==> config.mk <==
export PLATFORM = ihp-sg13g2
export DESIGN_NAME = tx_4b
export DESIGN_NICKNAME = d
export VERILOG_FILES = /design/src/rtl/tx_pkg.sv /design/src/rtl/spi_edge_detect.sv /design/src/rtl/tx_4b.sv
export SDC_FILE = /design/constraint.sdc
export NUM_CORES = 1
export LEC_CHECK = 0
export ABC_AREA = 0
export ABC_CLOCK_PERIOD_IN_PS = 3400
export BUFFER_PORTS_ARGS = -buffer_cell sg13g2_buf_2
export CELL_PAD_IN_SITES_DETAIL_PLACEMENT = 0
export CELL_PAD_IN_SITES_GLOBAL_PLACEMENT = 2
export CORE_ASPECT_RATIO = 1.25
export CORE_MARGIN = 25
export CORE_UTILIZATION = 40
export CTS_CLUSTER_DIAMETER = 100
export DETAILED_ROUTE_END_ITERATION = 12
export PLACE_DENSITY_LB_ADDON = 0.1
export SETUP_SLACK_MARGIN = 0.2
export SYNTH_ARGS = -nofsm -noshare
export SYNTH_HDL_FRONTEND = slang
export SYNTH_SLANG_ARGS = --single-unit
==> constraint.sdc <==
create_clock -name clk -period 3.4 [get_ports clk]
set_clock_uncertainty 0.2 [all_clocks]
set_input_delay 0.34 -clock clk [delete_from_list [all_inputs] [get_ports clk]]
set_output_delay 0.34 -clock clk [all_outputs]
set_load 0.01 [all_outputs]
==> src/rtl/tx_pkg.sv <==
// Shared types and constants for the nibble-serial result transmitter.
package tx_pkg;

  localparam int unsigned TX_NIBBLES  = 5;
  localparam int unsigned TX_FRAME_W  = 20;
  localparam logic [2:0]  LAST_NIBBLE = 3'd4;

  typedef enum logic [1:0] {
    IDLE,
    LOADED,
    SHIFT
  } tx_state_t;

  // Nibble 0 is the flag nibble in frame[19:16]; nibbles 1..4 walk the data MSB first.
  function automatic logic [3:0] frame_nibble(input logic [TX_FRAME_W-1:0] frame,
                                              input logic [2:0]            idx);
    logic [3:0] nib;
    nib = 4'h0;
    unique case (idx)
      3'd0:    nib = frame[19:16];
      3'd1:    nib = frame[15:12];
      3'd2:    nib = frame[11:8];
      3'd3:    nib = frame[7:4];
      3'd4:    nib = frame[3:0];
      default: nib = 4'h0;
    endcase
    return nib;
  endfunction

endpackage

==> src/rtl/spi_edge_detect.sv <==
// Rising-edge detector for the master-driven SPI clock, sampled in the system clock domain.
module spi_edge_detect (
  input  logic clk,
  input  logic rst_n,
  input  logic spi_clk,
  output logic rise
);

  logic spi_clk_prev;

  always_ff @(posedge clk or negedge rst_n) begin
    if (!rst_n) begin
      spi_clk_prev <= 1'b0;
    end else begin
      spi_clk_prev <= spi_clk;
    end
  end

  assign rise = spi_clk & ~spi_clk_prev;

endmodule

==> src/rtl/tx_4b.sv <==
// Nibble-serial result transmitter: latches a 16-bit result plus flags as a 20-bit frame
// and presents it on a 4-bit MISO bus, one nibble per gated SPI clock rise.
module tx_4b
  import tx_pkg::*;
#(
  parameter int unsigned NIBBLES = TX_NIBBLES
) (
  input  logic        clk,
  input  logic        rst_n,
  input  logic        spi_clk,
  input  logic        spi_r,
  input  logic [15:0] res_data,
  input  logic [3:0]  res_flags,
  input  logic        res_valid,
  output logic        res_ready,
  output logic [3:0]  miso,
  output logic        miso_oe,
  output logic        tx_done
);

  localparam logic [2:0] LastIdx = 3'(NIBBLES - 1);

  tx_state_t             state_q, state_d;
  logic [2:0]            cnt_q, cnt_d;
  logic [TX_FRAME_W-1:0] frame_q, frame_d;
  logic                  tx_done_q, tx_done_d;
  logic                  spi_clk_rise;
  logic                  shift_ev;

  spi_edge_detect u_edge (
    .clk     (clk),
    .rst_n   (rst_n),
    .spi_clk (spi_clk),
    .rise    (spi_clk_rise)
  );

  assign shift_ev = spi_clk_rise & spi_r;

  // State register
  always_ff @(posedge clk or negedge rst_n) begin
    if (!rst_n) begin
      state_q   <= IDLE;
      cnt_q     <= 3'd0;
      frame_q   <= '0;
      tx_done_q <= 1'b0;
    end else begin
      state_q   <= state_d;
      cnt_q     <= cnt_d;
      frame_q   <= frame_d;
      tx_done_q <= tx_done_d;
    end
  end

  // Next-state logic
  always_comb begin
    state_d   = state_q;
    cnt_d     = cnt_q;
    frame_d   = frame_q;
    tx_done_d = 1'b0;
    unique case (state_q)
      IDLE: begin
        if (res_valid) begin
          frame_d = {res_flags, res_data};
          cnt_d   = 3'd0;
          state_d = LOADED;
        end
      end
      LOADED: begin
        if (cnt_q > LAST_NIBBLE) begin
          state_d = IDLE;
        end else if (shift_ev) begin
          cnt_d   = 3'd1;
          state_d = SHIFT;
        end
      end
      SHIFT: begin
        if (cnt_q > LAST_NIBBLE) begin
          state_d = IDLE;
        end else if (!spi_r) begin
          // Aborted read keeps the frame; the next read restarts at nibble 0.
          cnt_d   = 3'd0;
          state_d = LOADED;
        end else if (shift_ev) begin
          if (cnt_q == LastIdx) begin
            state_d   = IDLE;
            tx_done_d = 1'b1;
          end else begin
            cnt_d = cnt_q + 3'd1;
          end
        end
      end
      default: begin
        state_d = IDLE;
        cnt_d   = 3'd0;
      end
    endcase
  end

  // Outputs
  always_comb begin
    res_ready = 1'b0;
    miso_oe   = 1'b0;
    miso      = 4'h0;
    unique case (state_q)
      IDLE: begin
        res_ready = 1'b1;
      end
      LOADED: begin
        miso_oe = 1'b1;
        miso    = frame_nibble(frame_q, 3'd0);
      end
      SHIFT: begin
        miso_oe = 1'b1;
        miso    = frame_nibble(frame_q, cnt_q);
      end
      default: begin
        res_ready = 1'b0;
      end
    endcase
  end

  assign tx_done = tx_done_q;

endmodule

==> metrics.csv, run 1 <==
metric;value;unit
status;finished, final reports clean;
finalHoldViolations;0;
ir_drop;2.03;mV
antenna_found_initial;0;
nFillCells;397;
slew_viol_final;0;
grt_pass1_vias;1201;
grt_pass1_wl;7.74;mm
die_area;17300;sq um
taps;0;
grt_setup_unrepaired;false;
worstPathRequired;2.86;ns
nets;209;
drive_above_1_share;0.208;
routed_via_density;5.95;
p_leak;216;nW
cts_setup_buffers;0;
seq_area_frac_synth;0.502;
min_path_type;primary input to flop;
gr-total-overflow;0;
setup_viol;0;
fin_tns_setup;0;ns
maxSlewHeadroom;0.907;
p_per_area;363;nW/um^2
worst_pin_slew;0.234;ns
wl;4.84;mm
first_pass_iters;4;
diodes;0;
rows;23;
core;6260;sq um
dp.cells;177;
die_h;141;um
grt_max_degree;9;
syn_avg_cell_area;18.7;sq um
grt_usage;0.0400;
htreeDepth;2;
fin_area;2950;sq um
cts-root-buf;buf_4;
wire_per_inst;26.4;um
cts_resized;0;
syn-num-nets;166;
vias;1088;
pin_count;32;
drc;0;
placed_area;2870;sq um
die_w;123;um
timing.critical_path.arrival;1.22;ns
cap_violations;0;
cts_inserted_buffers;5;
crit_type;flop to output port;
place_hpwl;3.94;mm
clk-insertion-delay-late;0.20;ns
critPathMaxFanout;8;
start_kind;flop;
total_power;0.00107;W
hold_buffers;0;
critical_path.endpoint_type;output port;
syn_to_final_growth;11.8;%
drt_iter0_drc;63;
drv_fanout;0;
finalCritPeriodShare;0.518;
cts_buffer_depth;2;
finalCriticalPeriod;1.76;ns
clock-sinks;27;
synth_area;2640;sq um
start_util;0.421;
gp_congestion;0.472;
ys_seq_elements;27;
yosys_warnings;1;
stdcell_count;183;
fmax;568;MHz
postRouteAntennaNets;0;
cts_tree;built;
io_buffers;31;
path_clk_slew;0.05;ns
synthDistinctLibCells;26;
syn_inst;141;
-- power breakdown --
group	switching [W]	internal (W)
clock	0.0000653	0.0000553
sequential	0.0000451	0.000608
combinational	0.000130	0.000165
-- per-stage QoR --
step	setup slack [ns]	util	hold slack, ns
global placement	1.85	0.459	0.0977
global route	1.52	0.471	0.0393
CTS	1.63	0.471	0.0438
finish	1.64	0.471	0.0479
floorplan	2.14	-	0.0812
detailed placement	1.83	0.459	0.0982
-- layer usage --
layer | routed length (um) | vias to the layer above | track usage
Metal5 | 0 | - | 0
Metal4 | 60 | 0 | 0
Metal3 | 2170 | 13 | 0.0636
Metal2 | 2610 | 474 | 0.101
Metal1 | - | 601 | -
-- placed cells by master, fill, tap and decap left out, types with 2 or more instances in the layout --
| cell type | n |
|---|---|
| dfrbpq_1 | 27 |
| nand3_1 | 2 |
| a21oi_1 | 8 |
| nand2_1 | 5 |
| nor2b_1 | 4 |
| nand3b_1 | 9 |
| mux2_1 | 20 |
| nor2_1 | 4 |
| buf_2 | 31 |
| inv_1 | 8 |
| buf_1 | 14 |
| o21ai_1 | 16 |
| a21o_1 | 2 |
| nand2b_1 | 10 |
| and2_1 | 5 |
| buf_4 | 5 |
| a22oi_1 | 3 |
| nand4_1 | 2 |
-- Yosys cell counts, drive strengths merged --
library cell	count	area [sq um]
nor3	1	9.07
and2	5	45.4
or4	1	14.5
nor2b	5	49.0
buf	9	149
and4	1	14.5
nand2	5	36.3
a221oi	1	14.5
nand2b	10	90.7
a22oi	3	32.5
o21ai	16	145
mux2	20	363
or2	1	9.07
inv	7	38.1
nor4	1	10.9
a21oi	8	72.6
nand3b	9	114
nor2	5	39.9
dfrbpq	27	1320
nand4	2	21.8
a21o	2	25.4
nand3	2	18.1
-- final cells by class --
class	instances	area, sq um	share of cell area
clock buffer	5	72.6	0.0246
clock inverter	1	5.44	0.00185
inverter	7	38.1	0.0129
multi-input combinational	98	1130	0.382
sequential	27	1320	0.449
timing repair buffer	45	383	0.130
-- kinds of logic after synthesis --
kind of cell           count (synthesis)  share of synthesized area
buffers and inverters                 16                     0.0709
and+or+nand+nor                       48                      0.180
DFF                                   27                      0.502
AOI/OAI and AO/OA                     30                      0.110
muxes                                 20                      0.138
-- flip-flops by register name (all words and copies together), names as in the netlist --
register and flops:
tx_done 1, frame_q 20, state_q 2, u_edge.spi_clk_prev 1
cnt_q 3
-- critical path: stages (launching register included) --
cell	delay, ns
dfrbpq_1	0.26
buf_1	0.19
nor2b_1	0.19
and2_1	0.12
o21ai_1	0.09
o21ai_1	0.06
buf_2	0.11
-- final timing paths --
kind | start | end | slack, ns | cells past startpoint
worst max register to register | state_q[0] | frame_q[1] | 1.87 | 6
worst min-delay path | spi_clk | u_edge.spi_clk_prev | 0.05 | 1
worst max-delay path | cnt_q[0] | miso[1] | 1.64 | 6
worst min register to register | frame_q[19] | frame_q[19] | 0.12 | 2
max in group asynchronous | rst_n | cnt_q[0] | 2.30 | 3
min in group asynchronous | rst_n | frame_q[1] | 0.17 | 1
Note: power is estimated with default switching activity, not from simulation.
==> inputs of run 2 (changes only) <==
ABC_CLOCK_PERIOD_IN_PS = 1800   (was 3400)
CORE_UTILIZATION = 37   (was 40)
clock period = 1.8 ns   (was 3.4 ns; I/O delays follow)
==> run 2 against run 1 <==
Flip-flop and latch count unchanged. Sequential power is 88% higher. Wire length up 7.4%. Critical path depth stayed put. Non-clock buffer count increased by 24. Setup slack worse by 1.3 ns. Global-route usage about the same. Worst hold slack worse by 0.028 ns. First-iteration DRC count is 51% lower. Largest cell class unchanged. Highest routed layer unchanged.
==> metrics.csv, run 2 (same netlist as run 1, synthesis figures left out) <==
metric;value;unit;change
htreeDepth;2;;unchanged
critPathMaxFanout;7;;was 8
switching_share;0.225;;about the same
cap_violations;0;;unchanged
status;finished, final reports clean;;unchanged
wire_per_inst;25.1;um;was 26.4 um
timing.rr.start;state_q[0];;unchanged
taps;0;;unchanged
wl;5.19;mm;was 4.84 mm
nFillCells;396;;was 397
die_area;18100;sq um;was 17,300 sq um
fmax;678;MHz;
ir_drop;3.83;mV;was 2.03 mV
diodes;0;;unchanged
gp_congestion;0.483;;was 0.472
reg2reg_depth;5;;was 6
drv_fanout;0;;unchanged
fin_area;3340;sq um;was 2950 sq um
fin_tns_setup;0;ns;unchanged
antenna_found_initial;0;;unchanged
grt_pass1_wl;8.16;mm;was 7.74 mm
first_pass_iters;4;;unchanged
grt_usage;0.0403;;was 0.0400
grt_pass1_vias;1263;;was 1,201
p_per_area;622;nW/um^2;was 363 nW/um^2
cts-root-buf;buf_4;;unchanged
finalCriticalPeriod;1.48;ns;
p_leak;237;nW;was 216 nW
pin_count;32;;unchanged
clk-insertion-delay-late;0.19;ns;was 0.20 ns
worst_pin_slew;0.250;ns;was 0.234 ns
syn_to_final_growth;26.6;%;was 11.8%
largest_registers;frame_q (20), cnt_q (3), state_q (2);;unchanged
die_w;126;um;was 123 um
start_util;0.388;;was 0.421
postRouteAntennaNets;0;;unchanged
core;6790;sq um;was 6260 sq um
p_seq_frac;0.593;;was 0.611
place_hpwl;4.14;mm;was 3.94 mm
r2r-end;frame_q[10];;was frame_q[1]
clock-sinks;27;;unchanged
timing.critical_path.arrival;1.10;ns;was 1.22 ns
min_path_type;primary input to async pin;;was primary input to flop
setup_viol;0;;unchanged
final_common_cell;buf_2;;unchanged
cts_inserted_buffers;5;;unchanged
routed_via_density;5.78;;was 5.95
nets;233;;was 209
vias;1196;;was 1,088
gr-total-overflow;0;;unchanged
worstPathRequired;1.42;ns;was 2.86 ns
die_h;144;um;was 141 um
multiInputGateArea;1150;sq um;was 1130 sq um
pwr-share-clk;0.106;;was 0.113
cts_buffer_depth;2;;unchanged
layout_common_cells;33 x buf_2, 27 x dfrbpq_1, 21 x dlygate4sd3_1, 20 x mux2_1, 16 x o21ai_1;;was 31 x buf_2, 27 x dfrbpq_1, 20 x mux2_1, 16 x o21ai_1, 14 x buf_1
largest_register_ffs;20;;unchanged
critical_path.endpoint_type;output port;;unchanged
finalCritPeriodShare;0.820;;
ff2ff_setup_slack;0.45;ns;was 1.87 ns
cts_setup_buffers;0;;unchanged
grt_setup_unrepaired;false;;unchanged
rows;24;;was 23
top_register;frame_q;;unchanged
finalHoldViolations;0;;unchanged
drt_iter0_drc;31;;was 63
cts_tree;built;;unchanged
critPathLaunch;cnt_q[0];;unchanged
io_buffers;31;;unchanged
placed_area;2890;sq um;was 2870 sq um
drive_above_1_share;0.217;;was 0.208
power_frac_comb;0.300;;was 0.276
slew_viol_final;0;;unchanged
start_kind;flop;;unchanged
p_int;0.00161;W;was 0.000829 W
crit_type;flop to output port;;unchanged
seq_area;1320;sq um;unchanged
maxSlewHeadroom;0.900;;was 0.907
path_clk_slew;0.05;ns;about the same
p_switching;0.000468;W;was 0.000240 W
grt_max_degree;9;;unchanged
drc;0;;unchanged
## run 2: layout make-up
class	count	share of cell area
Inverter	7	0.0114
Sequential cell	27	0.396
Timing Repair Buffer	69	0.225
Clock buffer	5	0.0217
Multi-Input combinational cell	98	0.344
Clock inverter	1	0.00163
## run 2: worst max-delay path by stage
stage | end | slack (ns) | cells past startpoint
after global routing | miso[3] | 0.20 | 7
after floorplan | cnt_q[0] | 0.63 | 5
final | miso[2] | 0.32 | 6
after detailed placement | miso[0] | 0.39 | 6
after global placement | miso[1] | 0.39 | 6
after CTS | miso[0] | 0.22 | 6
## run 2: critical path, cell delays in order (launching register included)
cell	delay, ns
dfrbpq_1	0.22
buf_1	0.16
nor2b_2	0.17
and2_1	0.11
o21ai_1	0.09
o21ai_1	0.06
buf_2	0.10
## run 2: stage by stage
step / std cells / hold WS [ns] / setup slack, ns / power (W) / util
2_1_floorplan: 141 / 0.0122 / 0.633 / 0.00168 / -
3_3_place_gp: 180 / 0.0886 / 0.390 / 0.00182 / 0.426
3_5_place_dp: 180 / 0.0943 / 0.389 / 0.00183 / 0.426
4_1_cts: 207 / 0.0209 / 0.218 / 0.00208 / 0.489
5_1_grt: 207 / 0.0160 / 0.204 / 0.00220 / 0.491
6_report: 207 / 0.0196 / 0.324 / 0.00207 / 0.491
## run 2: timing repair
item / in CTS / in global routing
hold endpoints to repair: 21 / 0
gates resized for setup: 1 / 6
setup endpoints to repair: 4 / 4
hold buffers: 21 / 0
## run 2: power groups by stage
stage | clock, W | sequential (W) | combinational [W]
2_1_floorplan | 0 | 0.00121 | 0.000469
3_3_place_gp | 0 | 0.00124 | 0.000575
3_5_place_dp | 0 | 0.00125 | 0.000584
4_1_cts | 0.000229 | 0.00124 | 0.000619
5_1_grt | 0.000256 | 0.00125 | 0.000689
6_report | 0.000221 | 0.00123 | 0.000623
## run 2: per-layer routing
metal	global-route usage	wire length, um	up-vias
Metal5	0	0	-
Metal4	0	131	0
Metal3	0.0567	2000	29
Metal2	0.110	3070	521
Metal1	-	-	646
==> inputs of run 3 (changes only) <==
ABC_AREA = 1   (was 0)
ABC_CLOCK_PERIOD_IN_PS = 1200   (was 1800)
CORE_UTILIZATION = 32   (was 37)
clock period = 1.2 ns   (was 1.8 ns; I/O delays follow)
==> run 3 against run 2 <==
The flow now finishes with violations (setup timing). Power increased by 76%. Cell count is 10% higher. Die area grew 4.8%. Worst hold slack gained 0.040 ns. Critical path type unchanged. Largest power group unchanged. Highest routed layer unchanged.
==> metrics.csv, run 3 <==
metric;value;unit;change
cts_inserted_buffers;5;;unchanged
antenna_found_initial;0;;unchanged
slowest_stage;dfrbpq_2;;was dfrbpq_1
worstPathRequired;0.88;ns;was 1.42 ns
die_w;128;um;was 126 um
cts-root-buf;buf_4;;unchanged
place_hpwl;4.16;mm;was 4.14 mm
drc;0;;unchanged
crit_chain;buf_8 > nor3_2 > a22oi_1 > nand2_1 > nand2_1 > nand2_1 > buf_2;;was buf_1 > nor2b_2 > and2_1 > o21ai_1 > o21ai_1 > buf_2
p_per_area;990;nW/um^2;was 622 nW/um^2
first_pass_iters;4;;unchanged
synth_top_area_share;0.538;;was 0.502
timing.critical_path.arrival;1.00;ns;was 1.10 ns
layout_common_cells;36 x buf_2, 29 x nand2_1, 22 x dfrbpq_1, 22 x dlygate4sd3_1, 20 x mux2_1;;was 33 x buf_2, 27 x dfrbpq_1, 21 x dlygate4sd3_1, 20 x mux2_1, 16 x o21ai_1
slew_viol_final;0;;unchanged
drt_iter0_drc;48;;was 31
status;finished, violations left;;was finished, final reports clean
finalCritPeriodShare;1.10;;
syn_inst;139;;was 141
path_clk_slew;0.05;ns;about the same
min_path_type;primary input to flop;;was primary input to async pin
die_area;19000;sq um;was 18,100 sq um
syn_avg_cell_area;17.7;sq um;was 18.7 sq um
grt_max_degree;9;;unchanged
finalWorstSetupSlack;-0.123;ns;was 0.324 ns
finalCriticalPeriod;1.32;ns;
routed_via_density;5.29;;was 5.78
fmax;756;MHz;
metal4_length;50;um;was 131 um
core;7350;sq um;was 6790 sq um
path_common_cell;nand2_1;;was o21ai_1
maxSlewHeadroom;0.905;;was 0.900
yosys_warnings;1;;unchanged
wl;5.42;mm;was 5.19 mm
grt_usage;0.0400;;was 0.0403
synthTopCellsByArea;dfrbpq_1 54%, mux2_1 15%, nand2_1 11%, a22oi_1 4.0%, nand3_1 3.0%;;was dfrbpq_1 50%, mux2_1 14%, o21ai_1 5.5%, buf_8 4.5%, nand3b_1 4.3%
finalHoldViolations;0;;unchanged
top_register;frame_q;;unchanged
ir_drop;8.33;mV;was 3.83 mV
ff2ff_setup_slack;-0.04;ns;was 0.45 ns
ys_seq_elements;27;;unchanged
postRouteAntennaNets;0;;unchanged
rows;25;;was 24
grt_setup_unrepaired;true;;was false
vias;1206;;was 1,196
taps;0;;unchanged
htreeDepth;2;;unchanged
grt_pass1_vias;1315;;was 1,263
drive_above_1_share;0.351;;was 0.217
largest_register_ffs;20;;unchanged
nets;254;;was 233
gp_congestion;0.509;;was 0.483
yosysMostFrequentCell;nand2_1;;was dfrbpq_1
cts_tree;built;;unchanged
dp.cells;183;;was 180
gr-total-overflow;0;;unchanged
setup_viol;9;;was 0
start_util;0.334;;was 0.388
synthDistinctLibCells;20;;was 26
syn-num-nets;164;;was 166
diodes;0;;unchanged
largest_registers;frame_q (20), cnt_q (3), state_q (2);;unchanged
wire_per_inst;23.8;um;was 25.1 um
place_ws;0.0347;ns;was 0.389 ns
critical_path.endpoint_type;output port;;unchanged
critPathMaxStageDelay;0.22;ns;about the same
seq_area_frac_synth;0.538;;was 0.502
wl_metal3;2.26;mm;was 2.00 mm
clk-insertion-delay-late;0.20;ns;was 0.19 ns
critPathMaxFanout;5;;was 7
drt-metal2-wl;3.11;mm;was 3.07 mm
cap_violations;0;;unchanged
crit_type;flop to output port;;unchanged
die_h;148;um;was 144 um
start_kind;flop;;unchanged
clock-sinks;27;;unchanged
drv_fanout;0;;unchanged
synth_top_area_cell;dfrbpq_1;;unchanged
final_common_cell;buf_2;;unchanged
io_buffers;31;;unchanged
pin_count;32;;unchanged
synth_common_cells;38 x nand2_1, 27 x dfrbpq_1, 20 x mux2_1;;was 27 x dfrbpq_1, 20 x mux2_1, 16 x o21ai_1
stdcell_count;228;;was 207
synthFlopType;dfrbpq_1;;unchanged
violations;setup timing;;
p_leak;255;nW;was 237 nW
synth_area;2460;sq um;was 2640 sq um
grt_pass1_wl;8.19;mm;was 8.16 mm
worst_pin_slew;0.238;ns;was 0.250 ns
syn_to_final_growth;49.9;%;was 26.6%
cts_buffer_depth;2;;unchanged
[run 3: cell count changes after synthesis, sizes merged, moves of 3 or more]
| cell | previous run | this run |
|---|---|---|
| a21oi | 8 | 1 |
| a22oi | 3 | 9 |
| and2 | 5 | 0 |
| buf | 9 | 2 |
| inv | 7 | 11 |
| nand2 | 5 | 42 |
| nand2b | 10 | 1 |
| nand3 | 2 | 8 |
| nand3b | 9 | 1 |
| nor2 | 5 | 8 |
| nor2b | 5 | 2 |
| o21ai | 16 | 2 |
[run 3: area by class of cell]
cell class	instances	area (sq um)
fill	444	3670
clock buffer	5	72.6
clock inverter	1	5.44
sequential	27	1330
multi-input combinational	99	1110
inverter	11	61.7
timing repair buffer	85	1100
[run 3: layer usage]
metal	global-route usage	share of wire	vias up
Metal4	0	0.0092	0
Metal2	0.0997	0.57	527
Metal5	0	0	-
Metal1	-	-	670
Metal3	0.0640	0.42	9
[run 3: kinds of logic (layout without fill, tap and decap cells)]
| kind of cell | after synthesis | count (layout) | share of synthesized area |
|---|---|---|---|
| AO/OA/AOI/OAI | 12 | 12 | 0.0508 |
| buffers and inverters | 13 | 102 | 0.0369 |
| flip-flops | 27 | 27 | 0.538 |
| multiplexers | 20 | 20 | 0.148 |
| AND/OR/NAND/NOR | 67 | 67 | 0.226 |
[run 3: path summary, 6_finish.rpt]
kind	from	endpoint	cells after the start
max	cnt_q[1]	miso[0]	7
min	spi_r	state_q[0]	6
max reg2reg	cnt_q[0]	state_q[0]	9
min reg2reg	frame_q[0]	frame_q[0]	1
max in group asynchronous	rst_n	frame_q[5]	2
min in group asynchronous	rst_n	cnt_q[0]	2
[run 3: critical path, delay by kind of cell (launching register included)]
kind,cells,cell delay [ns]
and+or+nand+nor,4,0.32
DFF,1,0.22
buffers and inverters,2,0.17
AOI/OAI and AO/OA,1,0.09
[run 3: through the flow]
| stage | hold WS, ns | utilization | area, sq um | TNS (ns) | power, W |
|---|---|---|---|---|---|
| 3_3_place_gp | 0.0254 | 0.388 | 2850 | 0 | 0.00290 |
| 2_1_floorplan | -0.0478 | - | 2470 | 0 | 0.00256 |
| 6_report | 0.0593 | 0.501 | 3680 | -0.576 | 0.00365 |
| 4_1_cts | 0.0439 | 0.479 | 3520 | -0.492 | 0.00354 |
| 5_1_grt | 0.0620 | 0.501 | 3680 | -1.28 | 0.00386 |
| 3_5_place_dp | 0.0280 | 0.388 | 2850 | 0 | 0.00292 |
[run 3: report_power, final]
group	switching [W]	internal, W
registers	0.000175	0.00176
clock network	0.000192	0.000157
logic	0.000549	0.000817
[run 3: timing repair]
action,in CTS,in global routing
endpoints found under the setup margin,31,32
endpoints found under the hold margin,26,0
pin swaps,8,10
resized for setup,21,15
setup buffers,8,9
hold buffers,22,0
